File: config.mk
export PLATFORM = asap7
export DESIGN_NAME = apb_sl_cmd_bridge
export DESIGN_NICKNAME = d
export VERILOG_FILES = /design/src/rtl/apb_sl_cmd_bridge.sv
export SDC_FILE = /design/constraint.sdc
export NUM_CORES = 1
export LEC_CHECK = 0
export ABC_AREA = 1
export BUFFER_PORTS_ARGS = -buffer_cell BUFx4_ASAP7_75t_R
export CAP_MARGIN = 10
export CELL_PAD_IN_SITES_DETAIL_PLACEMENT = 0
export CELL_PAD_IN_SITES_GLOBAL_PLACEMENT = 1
export CORE_ASPECT_RATIO = 2
export CORE_MARGIN = 2.5
export CORE_UTILIZATION = 46
export CORNER = BC
export CTS_CLUSTER_DIAMETER = 25
export DETAILED_ROUTE_END_ITERATION = 12
export HOLD_SLACK_MARGIN = 8.0
export PLACE_DENSITY = 0.93
export SLEW_MARGIN = 25
export SYNTH_ARGS = -nofsm -noshare
export SYNTH_HDL_FRONTEND = slang
export SYNTH_SLANG_ARGS = --single-unit
export TNS_END_PERCENT = 10
File: constraint.sdc
# times in ps, capacitances in fF
create_clock -name clk -period 395 [get_ports clk]
set_input_delay 79 -clock clk [delete_from_list [all_inputs] [get_ports clk]]
set_output_delay 79 -clock clk [all_outputs]
set_load 2 [all_outputs]
File: src/rtl/apb_sl_cmd_bridge.sv
// APB slave bridge: host writes become 34-bit command words, host reads pop response words.
// Optional interrupt output is enabled with `define SL_BRIDGE_IRQ_EN.
module apb_sl_cmd_bridge #(
   parameter int unsigned TIMEOUT = 255,
   parameter int unsigned CNT_W   = 8
) (
   input  logic        clk,
   input  logic        rst_n,
   input  logic        psel,
   input  logic        penable,
   input  logic        pwrite,
   input  logic [4:0]  paddr,
   input  logic [31:0] pwdata,
   output logic [31:0] prdata,
   output logic        pready,
   output logic        pslverr,
   input  logic        cmd_fifo_full,
   output logic [33:0] cmd_fifo_data,
   output logic        cmd_fifo_inc,
   input  logic        rsp_fifo_empty,
   input  logic [33:0] rsp_fifo_data,
   output logic        rsp_fifo_inc
`ifdef SL_BRIDGE_IRQ_EN
  ,output logic        irq
`endif
);

   typedef enum logic [1:0] {
      S_IDLE,
      S_WAIT,
      S_DONE
   } state_t;

   localparam logic [2:0] A_RSP  = 3'd4;
   localparam logic [2:0] A_MOD  = 3'd5;
   localparam logic [2:0] A_STAT = 3'd6;
   localparam logic [2:0] A_BAD  = 3'd7;

   localparam logic [CNT_W-1:0] TMO = CNT_W'(TIMEOUT);

   state_t           state, nxt_state;
   logic [CNT_W-1:0] cnt, nxt_cnt;
   logic [1:0]       last_mod, nxt_last_mod;
   logic             err_sticky, nxt_err;
   logic             irq_en;
   logic [31:0]      nxt_prdata;
   logic             nxt_pready, nxt_pslverr;
   logic [33:0]      nxt_cmd_data;
   logic             nxt_cmd_inc, nxt_rsp_inc;

   logic [2:0]  sel;
   logic        is_push, is_pop, is_bad, is_stw, is_rd;
   logic        go;
   logic [31:0] rd_mux;
   logic        unused;

   assign unused = ^paddr[1:0];
   assign sel    = paddr[4:2];

   // Decode classes are mutually exclusive; writes to 0x10/0x14 fall through.
   assign is_push = pwrite & ~paddr[4];
   assign is_pop  = ~pwrite & (sel == A_RSP);
   assign is_bad  = (sel == A_BAD);
   assign is_stw  = pwrite & (sel == A_STAT);
   assign is_rd   = ~pwrite & ~is_pop & ~is_bad;

   assign go = (is_push & ~cmd_fifo_full)
             | (is_pop & ~rsp_fifo_empty)
             | (~is_push & ~is_pop);

   always_comb begin
      rd_mux = 32'd0;
      unique case (1'b1)
         (sel == A_MOD):  rd_mux = {30'd0, last_mod};
         (sel == A_STAT): rd_mux = {28'd0, irq_en, err_sticky,
                                    rsp_fifo_empty, cmd_fifo_full};
         default:         rd_mux = 32'd0;
      endcase
   end

`ifdef SL_BRIDGE_IRQ_EN
   logic nxt_irq_en;

   always_ff @(posedge clk or negedge rst_n) begin
      if (!rst_n) begin
         irq_en <= 1'b0;
         irq    <= 1'b0;
      end else begin
         irq_en <= nxt_irq_en;
         irq    <= irq_en & (~rsp_fifo_empty | err_sticky);
      end
   end

   always_comb begin
      nxt_irq_en = irq_en;
      if (state == S_WAIT && psel && go && is_stw)
         nxt_irq_en = pwdata[3];
   end
`else
   assign irq_en = 1'b0;
`endif

   always_ff @(posedge clk or negedge rst_n) begin
      if (!rst_n) begin
         state         <= S_IDLE;
         cnt           <= '0;
         last_mod      <= 2'd0;
         err_sticky    <= 1'b0;
         prdata        <= 32'd0;
         pready        <= 1'b0;
         pslverr       <= 1'b0;
         cmd_fifo_data <= 34'd0;
         cmd_fifo_inc  <= 1'b0;
         rsp_fifo_inc  <= 1'b0;
      end else begin
         state         <= nxt_state;
         cnt           <= nxt_cnt;
         last_mod      <= nxt_last_mod;
         err_sticky    <= nxt_err;
         prdata        <= nxt_prdata;
         pready        <= nxt_pready;
         pslverr       <= nxt_pslverr;
         cmd_fifo_data <= nxt_cmd_data;
         cmd_fifo_inc  <= nxt_cmd_inc;
         rsp_fifo_inc  <= nxt_rsp_inc;
      end
   end

   always_comb begin
      nxt_state    = state;
      nxt_cnt      = cnt;
      nxt_last_mod = last_mod;
      nxt_err      = err_sticky;
      nxt_prdata   = prdata;
      nxt_pready   = 1'b0;
      nxt_pslverr  = 1'b0;
      nxt_cmd_data = cmd_fifo_data;
      nxt_cmd_inc  = 1'b0;
      nxt_rsp_inc  = 1'b0;
      unique case (state)
         S_IDLE: begin
            if (psel && !penable) begin
               nxt_state = S_WAIT;
               nxt_cnt   = '0;
            end
         end
         S_WAIT: begin
            if (!psel) begin
               nxt_state = S_IDLE;
            end else if (go) begin
               nxt_state  = S_DONE;
               nxt_pready = 1'b1;
               unique case (1'b1)
                  is_push: begin
                     nxt_cmd_inc  = 1'b1;
                     nxt_cmd_data = {paddr[3:2], pwdata};
                  end
                  is_pop: begin
                     nxt_rsp_inc  = 1'b1;
                     nxt_prdata   = rsp_fifo_data[31:0];
                     nxt_last_mod = rsp_fifo_data[33:32];
                  end
                  is_bad: begin
                     nxt_pslverr = 1'b1;
                     nxt_prdata  = 32'd0;
                  end
                  is_stw: begin
                     if (pwdata[2])
                        nxt_err = 1'b0;
                  end
                  is_rd: begin
                     nxt_prdata = rd_mux;
                  end
                  default: ;
               endcase
            end else if (cnt == TMO) begin
               // Stalled too long on FIFO full/empty: fail the access.
               nxt_state   = S_DONE;
               nxt_pready  = 1'b1;
               nxt_pslverr = 1'b1;
               nxt_prdata  = 32'd0;
               nxt_err     = 1'b1;
            end else begin
               nxt_cnt = cnt + 1'b1;
            end
         end
         S_DONE: begin
            nxt_state = S_IDLE;
         end
         default: begin
            nxt_state = S_IDLE;
         end
      endcase
   end

endmodule
==> flow_metrics.py, run 1 <==
metrics = {
    "run_status": {
        "status": "completed",
    },
    "global_route": {
        "grt_pass1_wl_mm": 2.635,
        "grt_pass1_vias": 5036,
        "overflow": 0,
        "grt_max_degree": 84,
        "grt.total_usage_pct": 6.653,
    },
    "clock_tree": {
        "postCtsSetupRepairBufs": 0,
        "clkTransAtPathRegs_ps": 22,
        "hold_buffers": 0,
        "cts_tree": "done",
        "post_cts_resized": 0,
        "cts_inserted_buffers": 9,
        "clock_sinks": 83,
        "cts_max_level": 3,
        "worstSkewPairLatency_ps": 50,
        "clock-root-buffer": "BUFx4",
        "clock_path_buffers": 2,
    },
    "placed_design": {
        "hpwl_mm": 1.404,
        "place.gp.congestion": 0.5538,
        "place_area_um2": 92.16,
        "io_buffers": 145,
    },
    "cells_and_area": {
        "antennaDiodeCount": 0,
        "area_delta_synth_final_pct": 29.66,
        "fillers": 857,
        "drive_gt1_share_pct": 25.89,
        "nNetsFinal": 830,
        "fin_area_um2": 94.20,
    },
    "power_and_ir_drop": {
        "leakage_nw": 45.81,
        "p_per_area_nw_per_um2": 10540,
        "ir_drop_mv": 2.759,
    },
    "sta": {
        "rsz0062_at_grt": "no",
        "fin_crit_sh_pct": 63.91,
        "final_hold_viol_count": 0,
        "tightest_slew_ps": 177.5,
        "skew_ps": 3.920,
        "maxSlewViolCount": 0,
        "fin_tns_setup_ps": 0,
        "setup-violations-final": 0,
        "slew-limit-headroom_pct": 44.54,
        "finalCriticalPeriod_ps": 252.4,
        "fmax_mhz": 3962,
    },
    "synth": {
        "synth_comb_area_leader": "simple AND/OR/NAND/NOR gates",
        "yosys_register_bits": 83,
        "netlist_instances": 534,
        "synth.distinct_cells": 28,
        "synth-xor-area-share_pct": 0,
        "synth-simple-area-share_pct": 30.22,
        "syn_area_um2": 72.65,
        "synthAdderAreaFrac_pct": 0,
        "seq_area_frac_synth_pct": 43.31,
        "yosys_warnings": 1,
        "synth_compound_area_share_pct": 14.05,
        "avgSynthCellArea_um2": 0.1361,
    },
    "drt": {
        "drt_iter0_drc": 119,
        "wl_per_cell_um": 1.930,
        "ant_nets": 0,
        "vias_per_cell": 5.495,
        "totalWireLength_mm": 1.712,
        "dr_total_vias": 4874,
        "drc_errors": 0,
        "dr.pass1.iters": 2,
    },
    "floorplan": {
        "die_y_um": 22.77,
        "die_w_um": 13.89,
        "num_io_pins": 148,
        "initial_core_util_pct": 47.03,
        "die-area_um2": 316.2,
        "row_count": 65,
        "coreArea_um2": 154.5,
    },
    "min_path": {
        "hold_path_class": "input port to flip-flop",
    },
    "setup_path": {
        "crit_family": "simple AND/OR/NAND/NOR gates",
        "crit_required_ps": 430,
        "critPathKind": "input port to flip-flop",
        "start_kind": "input port",
        "cp_cell_sequence": "BUFx4 > NAND2x2 > NOR2x2 > AOI21x1 > OAI21x1 > BUFx6f > NOR2x1 > NAND3x1 > NAND2x1",
        "critPathBufInv": 2,
        "slowest_stage": "OAI21x1",
        "critPathArrivalTime_ps": 287,
        "endpoint_kind": "flip-flop",
        "path_max_fanout": 17,
        "r2r_slack_ps": 144,
        "cpPeakStageDelay_ps": 46,
    },
    "flow_run": {
        "drv_cap": 0,
    },
}
==> worst paths after layout <==
path | from | endpoint | cells after the start
max | paddr[4] | prdata[15] | 9
min | pwdata[16] | cmd_fifo_data[16] | 2
max reg2reg | cnt[0] | prdata[9] | 8
min reg2reg | prdata[11] | prdata[11] | 3
max in group asynchronous | rst_n | prdata[23] | 1
min in group asynchronous | rst_n | cmd_fifo_data[11] | 1
==> worst register-to-register path: stages, from the launching register on <==
cell and delay, ps:
DFFASRHQNx1 57, NOR2x2 21, NAND3x1 24, INVx1 23, NAND3x1 20, AOI21x1 11
BUFx6f 23, NAND3x1 61, NAND2x1 8
==> cells by family (layout without fill, tap and decap cells) <==
kind of cell / count (synthesis) / count (layout)
and+or+nand+nor: 203 / 203
buffers and inverters: 150 / 291
AOI/OAI and AO/OA: 97 / 97
other: 1 / 83
DFF: 83 / 83
==> report_power, final <==
group / switching (W) / leakage (nW) / internal (W)
Sequential: 0.0000397 / 9.33 / 0.000347
Combinational: 0.000204 / 35.2 / 0.000206
Clock: 0.000127 / 1.24 / 0.0000691
==> cell usage after synthesis, drive strengths merged <==
cell | n | area share, %
NAND2 | 67 | 8.8
DFFASRHQN | 83 | 43
OA21 | 2 | 0.28
TIEHI | 1 | 0.060
AO21 | 37 | 4.5
AOI21 | 10 | 1.6
OR4 | 1 | 0.14
AND4 | 1 | 0.14
NOR3 | 5 | 1.3
NOR2 | 84 | 11
OR2 | 1 | 0.12
AND3 | 7 | 0.84
OAI21 | 48 | 7.7
INV | 123 | 7.6
NAND3 | 35 | 7.9
BUF | 27 | 4.8
AND2 | 2 | 0.24
==> state kept, by name, summed over array words and instances, names as in the netlist <==
register       flops
prdata            32
state              2
last_mod           2
cmd_fifo_data     34
err_sticky         1
rsp_fifo_inc       1
pslverr            1
cnt                8
cmd_fifo_inc       1
pready             1
==> per-stage QoR <==
| stage | utilization, % | total power, W | setup WS (ps) | hold slack (ps) | cells |
|---|---|---|---|---|---|
| global route | 60.98 | 0.001033 | 137.4 | 41.79 | 887 |
| detailed placement | 59.66 | 0.0008111 | 95.75 | 45.40 | 871 |
| global placement | 59.66 | 0.0008049 | 97.13 | 45.29 | 871 |
| CTS | 60.98 | 0.001004 | 147.7 | 43.67 | 887 |
| floorplan | - | 0.0006392 | 156.4 | 44.70 | 616 |
| finish | 60.98 | 0.0009929 | 142.6 | 44.66 | 887 |
==> area by class of cell <==
cell class | count | area [um2] | area share (%)
tap | 130 | 3.791 | 4.024
timing repair buffer | 152 | 15.59 | 16.55
tie | 83 | 3.630 | 3.854
sequential | 83 | 31.46 | 33.40
clock inverter | 7 | 1.123 | 1.192
multi-input combinational | 300 | 32.16 | 34.14
inverter | 123 | 5.526 | 5.866
clock buffer | 9 | 0.9185 | 0.9751
==> metal layers <==
layer	vias to the layer above	global-route usage [%]	wire length, um
M1	1953	-	-
M2	2578	11.12	523
M3	236	13.95	844
M4	107	2.898	155
M5	0	4.607	188
M6	0	0	0
M7	-	0	0
==> cell usage in the layout, fill, tap and decap left out, types with 4 or more instances in the layout <==
master       count
NAND3x1         34
OAI21x1         48
BUFx3            4
NOR2x2           8
DFFASRHQNx1     83
AOI21x1         10
NAND2x2          9
NOR3x1           4
INVx1          119
NOR2x1          76
TIEHIx1         83
BUFx4          154
AND3x1           7
AO21x1          37
NAND2x1         58
Note: power is estimated with default switching activity, not from simulation.
==> inputs of run 2 (changes only) <==
--- a/config.mk
+++ b/config.mk
@@ -12,12 +12,12 @@
 export CELL_PAD_IN_SITES_GLOBAL_PLACEMENT = 1
 export CORE_ASPECT_RATIO = 2
 export CORE_MARGIN = 2.5
-export CORE_UTILIZATION = 46
+export CORE_UTILIZATION = 38
 export CORNER = BC
 export CTS_CLUSTER_DIAMETER = 25
 export DETAILED_ROUTE_END_ITERATION = 12
 export HOLD_SLACK_MARGIN = 8.0
-export PLACE_DENSITY = 0.93
+export PLACE_DENSITY = 0.83
 export SLEW_MARGIN = 25
 export SYNTH_ARGS = -nofsm -noshare
 export SYNTH_HDL_FRONTEND = slang
==> constraint.sdc (replaced) <==
# times in ps, capacitances in fF
create_clock -name clk -period 230 [get_ports clk]
set_input_delay 46 -clock clk [delete_from_list [all_inputs] [get_ports clk]]
set_output_delay 46 -clock clk [all_outputs]
set_load 2 [all_outputs]
==> flow_metrics.py, run 2 (synthesized netlist as in run 1, its figures left out) <==
metrics = {
    "floorplan": {
        "die_w_um": 14.78,
        "coreArea_um2": 186.3,
        "num_io_pins": 148,
        "die-area_um2": 362.8,
        "initial_core_util_pct": 38.99,
        "die_y_um": 24.55,
        "row_count": 71,
    },
    "cells_and_area": {
        "fillers": 997,
        "multi_input_area_um2": 32.16,
        "top_register": "cmd_fifo_data",
        "final_common_cell": "BUFx4",
        "final_cell_mix": "BUFx4, INVx1, DFFASRHQNx1, TIEHIx1, NOR2x1",
        "fin_area_um2": 96.68,
        "antennaDiodeCount": 0,
        "nNetsFinal": 851,
        "drive_gt1_share_pct": 27.89,
        "area_delta_synth_final_pct": 33.07,
        "top_regs": "cmd_fifo_data (34), prdata (32), cnt (8)",
        "largest_reg_flops": 34,
        "seqCellArea_um2": 31.46,
        "utilization_pct": 51.89,
    },
    "placed_design": {
        "place_area_um2": 94.64,
        "hpwl_mm": 1.495,
        "dp_slack_ps": 5.187,
        "place.gp.congestion": 0.5610,
        "io_buffers": 145,
    },
    "drt": {
        "vias_per_cell": 5.551,
        "dr_total_vias": 5107,
        "drt_iter0_drc": 86,
        "drc_errors": 0,
        "dr.pass1.iters": 2,
        "wl_per_cell_um": 1.941,
        "ant_nets": 0,
        "totalWireLength_mm": 1.786,
    },
    "clock_tree": {
        "cts_inserted_buffers": 9,
        "cts_tree": "done",
        "clock_sinks": 83,
        "clock_path_buffers": 2,
        "cts_max_level": 3,
        "clock-root-buffer": "BUFx4",
        "post_cts_resized": 0,
        "worstSkewPairLatency_ps": 49,
        "clkTransAtPathRegs_ps": 21,
    },
    "setup_path": {
        "critPathArrivalTime_ps": 252,
        "crit_required_ps": 264,
        "path_max_fanout": 11,
        "endpoint_kind": "flip-flop",
        "start_kind": "flip-flop",
        "critPathKind": "flip-flop to flip-flop",
    },
    "sta": {
        "rsz0062_at_grt": "no",
        "fmax_mhz": 4595,
        "setup_slack_ps": 12.38,
        "tightest_slew_ps": 175.1,
        "fin_tns_setup_ps": 0,
        "setup-violations-final": 0,
        "fin_crit_sh_pct": 94.62,
        "finalCriticalPeriod_ps": 217.6,
        "skew_ps": 3.568,
        "slew-limit-headroom_pct": 45.28,
        "final_hold_viol_count": 0,
        "maxSlewViolCount": 0,
    },
    "global_route": {
        "grt_pass1_vias": 5108,
        "grt.total_usage_pct": 6.035,
        "grt_max_degree": 84,
        "grt_pass1_wl_mm": 2.752,
        "overflow": 0,
    },
    "power_and_ir_drop": {
        "p_per_area_nw_per_um2": 18170,
        "leakage_nw": 48.71,
        "ir_drop_mv": 6.069,
    },
    "flow_run": {
        "drv_cap": 0,
    },
    "run_status": {
        "status": "completed",
    },
    "min_path": {
        "hold_path_class": "input port to flip-flop",
    },
}
-- run 2: cell count changes in the layout (fill, tap and decap cells not counted), sizes merged --
cell	before	now
CKINVDC	2	0
INV	128	127
BUF	161	185
-- run 2: through the flow --
step                      hold WS [ps]  power [W]  std cells
after floorplan                  29.10   0.001098        616
after global placement           45.19   0.001399        902
after detailed placement         45.59   0.001408        902
after CTS                        10.95   0.001776        918
after global routing             9.585   0.001828        920
final                            12.48   0.001757        920
-- run 2: final timing paths --
check / from / end / slack, ps / cells after the start
max in group asynchronous: rst_n / pready / 163 / 1
max: cnt[1] / prdata[6] / 12 / 8
min: pwdata[27] / cmd_fifo_data[27] / 12 / 2
min in group asynchronous: rst_n / cmd_fifo_data[11] / 15 / 1
max reg2reg: cnt[1] / prdata[6] / 12 / 8
min reg2reg: prdata[31] / prdata[31] / 46 / 3
-- run 2: worst max-delay path: stages (launching register included) --
cell         delay (ps)
DFFASRHQNx1          55
NOR2x2               18
NAND3x1              18
INVx1                22
NAND3x1              14
AOI21x1              24
BUFx6f               25
NAND3x1              10
NAND2x1               9
-- run 2: layout make-up --
type	instances	share of cell area, %
timing repair buffer	173	18.50
inverter	123	5.716
tap	142	4.283
multi-input combinational	300	33.27
clock inverter	4	0.3770
sequential	83	32.54
tie	83	3.755
clock buffer	12	1.553
-- run 2: routing by layer --
layer	up-vias	routed length [um]	global-route usage, %
M1	1995	-	-
M2	2710	518	10.66
M3	273	860	11.90
M4	121	204	2.771
M5	4	202	4.331
M6	4	0	0
M7	-	0	0
-- run 2: timing repair --
item	in CTS	in global routing
hold buffers	0	0
setup buffers	0	2
setup endpoints to repair	0	2
-- run 2: where the power goes --
group / internal (W) / total, W / switching, W / leakage [nW]
clock network: 0.000173 / 0.000371 / 0.000198 / 1.49
logic: 0.000368 / 0.000722 / 0.000354 / 37.9
registers: 0.000596 / 0.000664 / 0.0000675 / 9.33
total: 0.00114 / 0.00176 / 0.000619 / 48.7
==> inputs of run 3 (changes only) <==
==> constraint.sdc (replaced) <==
# times in ps, capacitances in fF
create_clock -name clk -period 230 [get_ports clk]
set_input_delay 23 -clock clk [delete_from_list [all_inputs] [get_ports clk]]
set_output_delay 23 -clock clk [all_outputs]
set_load 2 [all_outputs]
==> flow_metrics.py, run 3 (synthesized netlist as in run 1, its figures left out) <==
metrics = {
    "sta": {
        "finalCriticalPeriod_ps": 221.5,
        "final_hold_viol_count": 0,
        "slew-limit-headroom_pct": 71.04,
        "rsz0062_at_grt": "no",
        "fin_crit_sh_pct": 96.30,
        "setup-violations-final": 0,
        "fin_tns_setup_ps": 0,
        "maxSlewViolCount": 0,
        "fmax_mhz": 4515,
        "skew_ps": 4.302,
        "setup_slack_ps": 8.503,
        "tightest_slew_ps": 92.66,
    },
    "power_and_ir_drop": {
        "clkPwrFrac_pct": 19.9,
        "leakage_nw": 51.68,
        "pwr-share-comb_pct": 42.7,
        "ir_drop_mv": 5.386,
        "sw_frac_of_total_pct": 36.50,
        "power_switching_w": 0.0006475,
        "seqPwrFrac_pct": 37.4,
        "cell_internal_pwr_w": 0.001126,
        "p_per_area_nw_per_um2": 17260,
        "p_total_w": 0.001774,
    },
    "setup_path": {
        "critPathArrivalTime_ps": 257,
        "r2r_slack_ps": 9,
        "start_kind": "flip-flop",
        "endpoint_kind": "flip-flop",
        "crit_required_ps": 265,
        "critPathKind": "flip-flop to flip-flop",
        "path_max_fanout": 15,
    },
    "drt": {
        "totalWireLength_mm": 1.902,
        "wl_per_cell_um": 1.889,
        "dr_total_vias": 5560,
        "drc_errors": 0,
        "vias_per_cell": 5.521,
        "drt_iter0_drc": 124,
        "dr.pass1.iters": 4,
        "ant_nets": 0,
    },
    "global_route": {
        "grt_pass1_wl_mm": 2.940,
        "grt_max_degree": 58,
        "overflow": 0,
        "grt_pass1_vias": 5470,
        "grt.total_usage_pct": 6.463,
    },
    "cells_and_area": {
        "area_delta_synth_final_pct": 41.44,
        "fin_area_um2": 102.8,
        "top_register": "cmd_fifo_data",
        "nNetsFinal": 938,
        "antennaDiodeCount": 0,
        "drive_gt1_share_pct": 35.49,
        "top_regs": "cmd_fifo_data (34), prdata (32), cnt (8)",
        "utilization_pct": 55.15,
        "final_cell_mix": "BUFx4, INVx1, BUFx2",
        "final_common_cell": "BUFx4",
        "largest_reg_flops": 34,
    },
    "clock_tree": {
        "clock-root-buffer": "BUFx4",
        "clkTransAtPathRegs_ps": 23,
        "cts_inserted_buffers": 9,
        "cts_tree": "done",
        "clock_sinks": 83,
        "cts_max_level": 3,
        "clock_path_buffers": 2,
        "worstSkewPairLatency_ps": 50,
    },
    "floorplan": {
        "die-area_um2": 362.8,
        "coreArea_um2": 186.3,
        "die_w_um": 14.78,
        "initial_core_util_pct": 38.99,
        "row_count": 71,
        "num_io_pins": 148,
        "die_y_um": 24.55,
    },
    "placed_design": {
        "io_buffers": 145,
        "place_area_um2": 93.53,
        "hpwl_mm": 1.502,
        "dp_slack_ps": 9.580,
        "place.gp.congestion": 0.5561,
    },
    "min_path": {
        "hold_path_class": "input port to flip-flop",
    },
    "flow_run": {
        "drv_cap": 0,
    },
    "run_status": {
        "status": "completed",
    },
}
run 3: cell types whose count changed in the layout (fill, tap and decap cells not counted):
cell / change
INVx5: +3
BUFx3: -6
BUFx2: +97
INVx2: +1
INVx1: -1
NAND3x1: -2
NAND3x2: +2
INVx4: -3
INVx3: +2
BUFx8: -2
BUFx6f: -4
run 3: power groups by stage:
stage | combinational, W | clock [W] | sequential (W)
after floorplan | 0.000428 | 0 | 0.000670
final | 0.000757 | 0.000354 | 0.000664
after CTS | 0.000764 | 0.000358 | 0.000665
after detailed placement | 0.000724 | 0 | 0.000678
after global routing | 0.000797 | 0.000375 | 0.000671
after global placement | 0.000715 | 0 | 0.000676
run 3: repair_timing:
action / in CTS / in global routing
setup endpoints to repair: 0 / 16
resized for setup: 0 / 3
hold buffers: 97 / 0
setup buffers: 0 / 2
hold endpoints to repair: 85 / 0
run 3: metrics by stage:
stage / hold slack, ps / instances
finish: 9.885 / 1007
global placement: 31.88 / 892
CTS: 8.125 / 1005
floorplan: 6.097 / 616
detailed placement: 31.77 / 892
global route: 8.830 / 1007
run 3: final cells by class:
| type | instances | area [um2] |
|---|---|---|
| Clock inverter | 6 | 0.5540 |
| Clock buffer | 10 | 1.152 |
| Tap cell | 142 | 4.141 |
| Timing Repair Buffer | 260 | 23.85 |
| Inverter | 123 | 5.540 |
| Tie cell | 83 | 3.630 |
| Sequential cell | 83 | 31.46 |
| Fill cell | 967 | 83.57 |
| Multi-Input combinational cell | 300 | 32.43 |
run 3: worst max-delay path, stage by stage, from the launching register on:
cell and delay, ps:
DFFASRHQNx1 55, NOR2x2 20, NAND3x1 25, NOR3x1 24, OAI21x1 20, BUFx3 32
OAI21x1 11, NAND2x1 11
run 3: worst paths after layout:
check / from / endpoint / cells after the start
min in group asynchronous: rst_n / cnt[5] / 4
setup reg to reg: cnt[0] / prdata[11] / 7
hold reg to reg: prdata[20] / prdata[20] / 3
max in group asynchronous: rst_n / prdata[12] / 4
hold / removal: rsp_fifo_data[12] / prdata[12] / 5
setup / recovery: cnt[0] / prdata[11] / 7
run 3: per-layer routing:
layer / wire length, um / global-route usage, % / part of all wire, %
M7: 0 / 0 / 0
M6: 0 / 0 / 0
M5: 126 / 2.876 / 6.6
M4: 163 / 2.584 / 8.6
M3: 1038 / 14.35 / 55
M2: 573 / 11.41 / 30
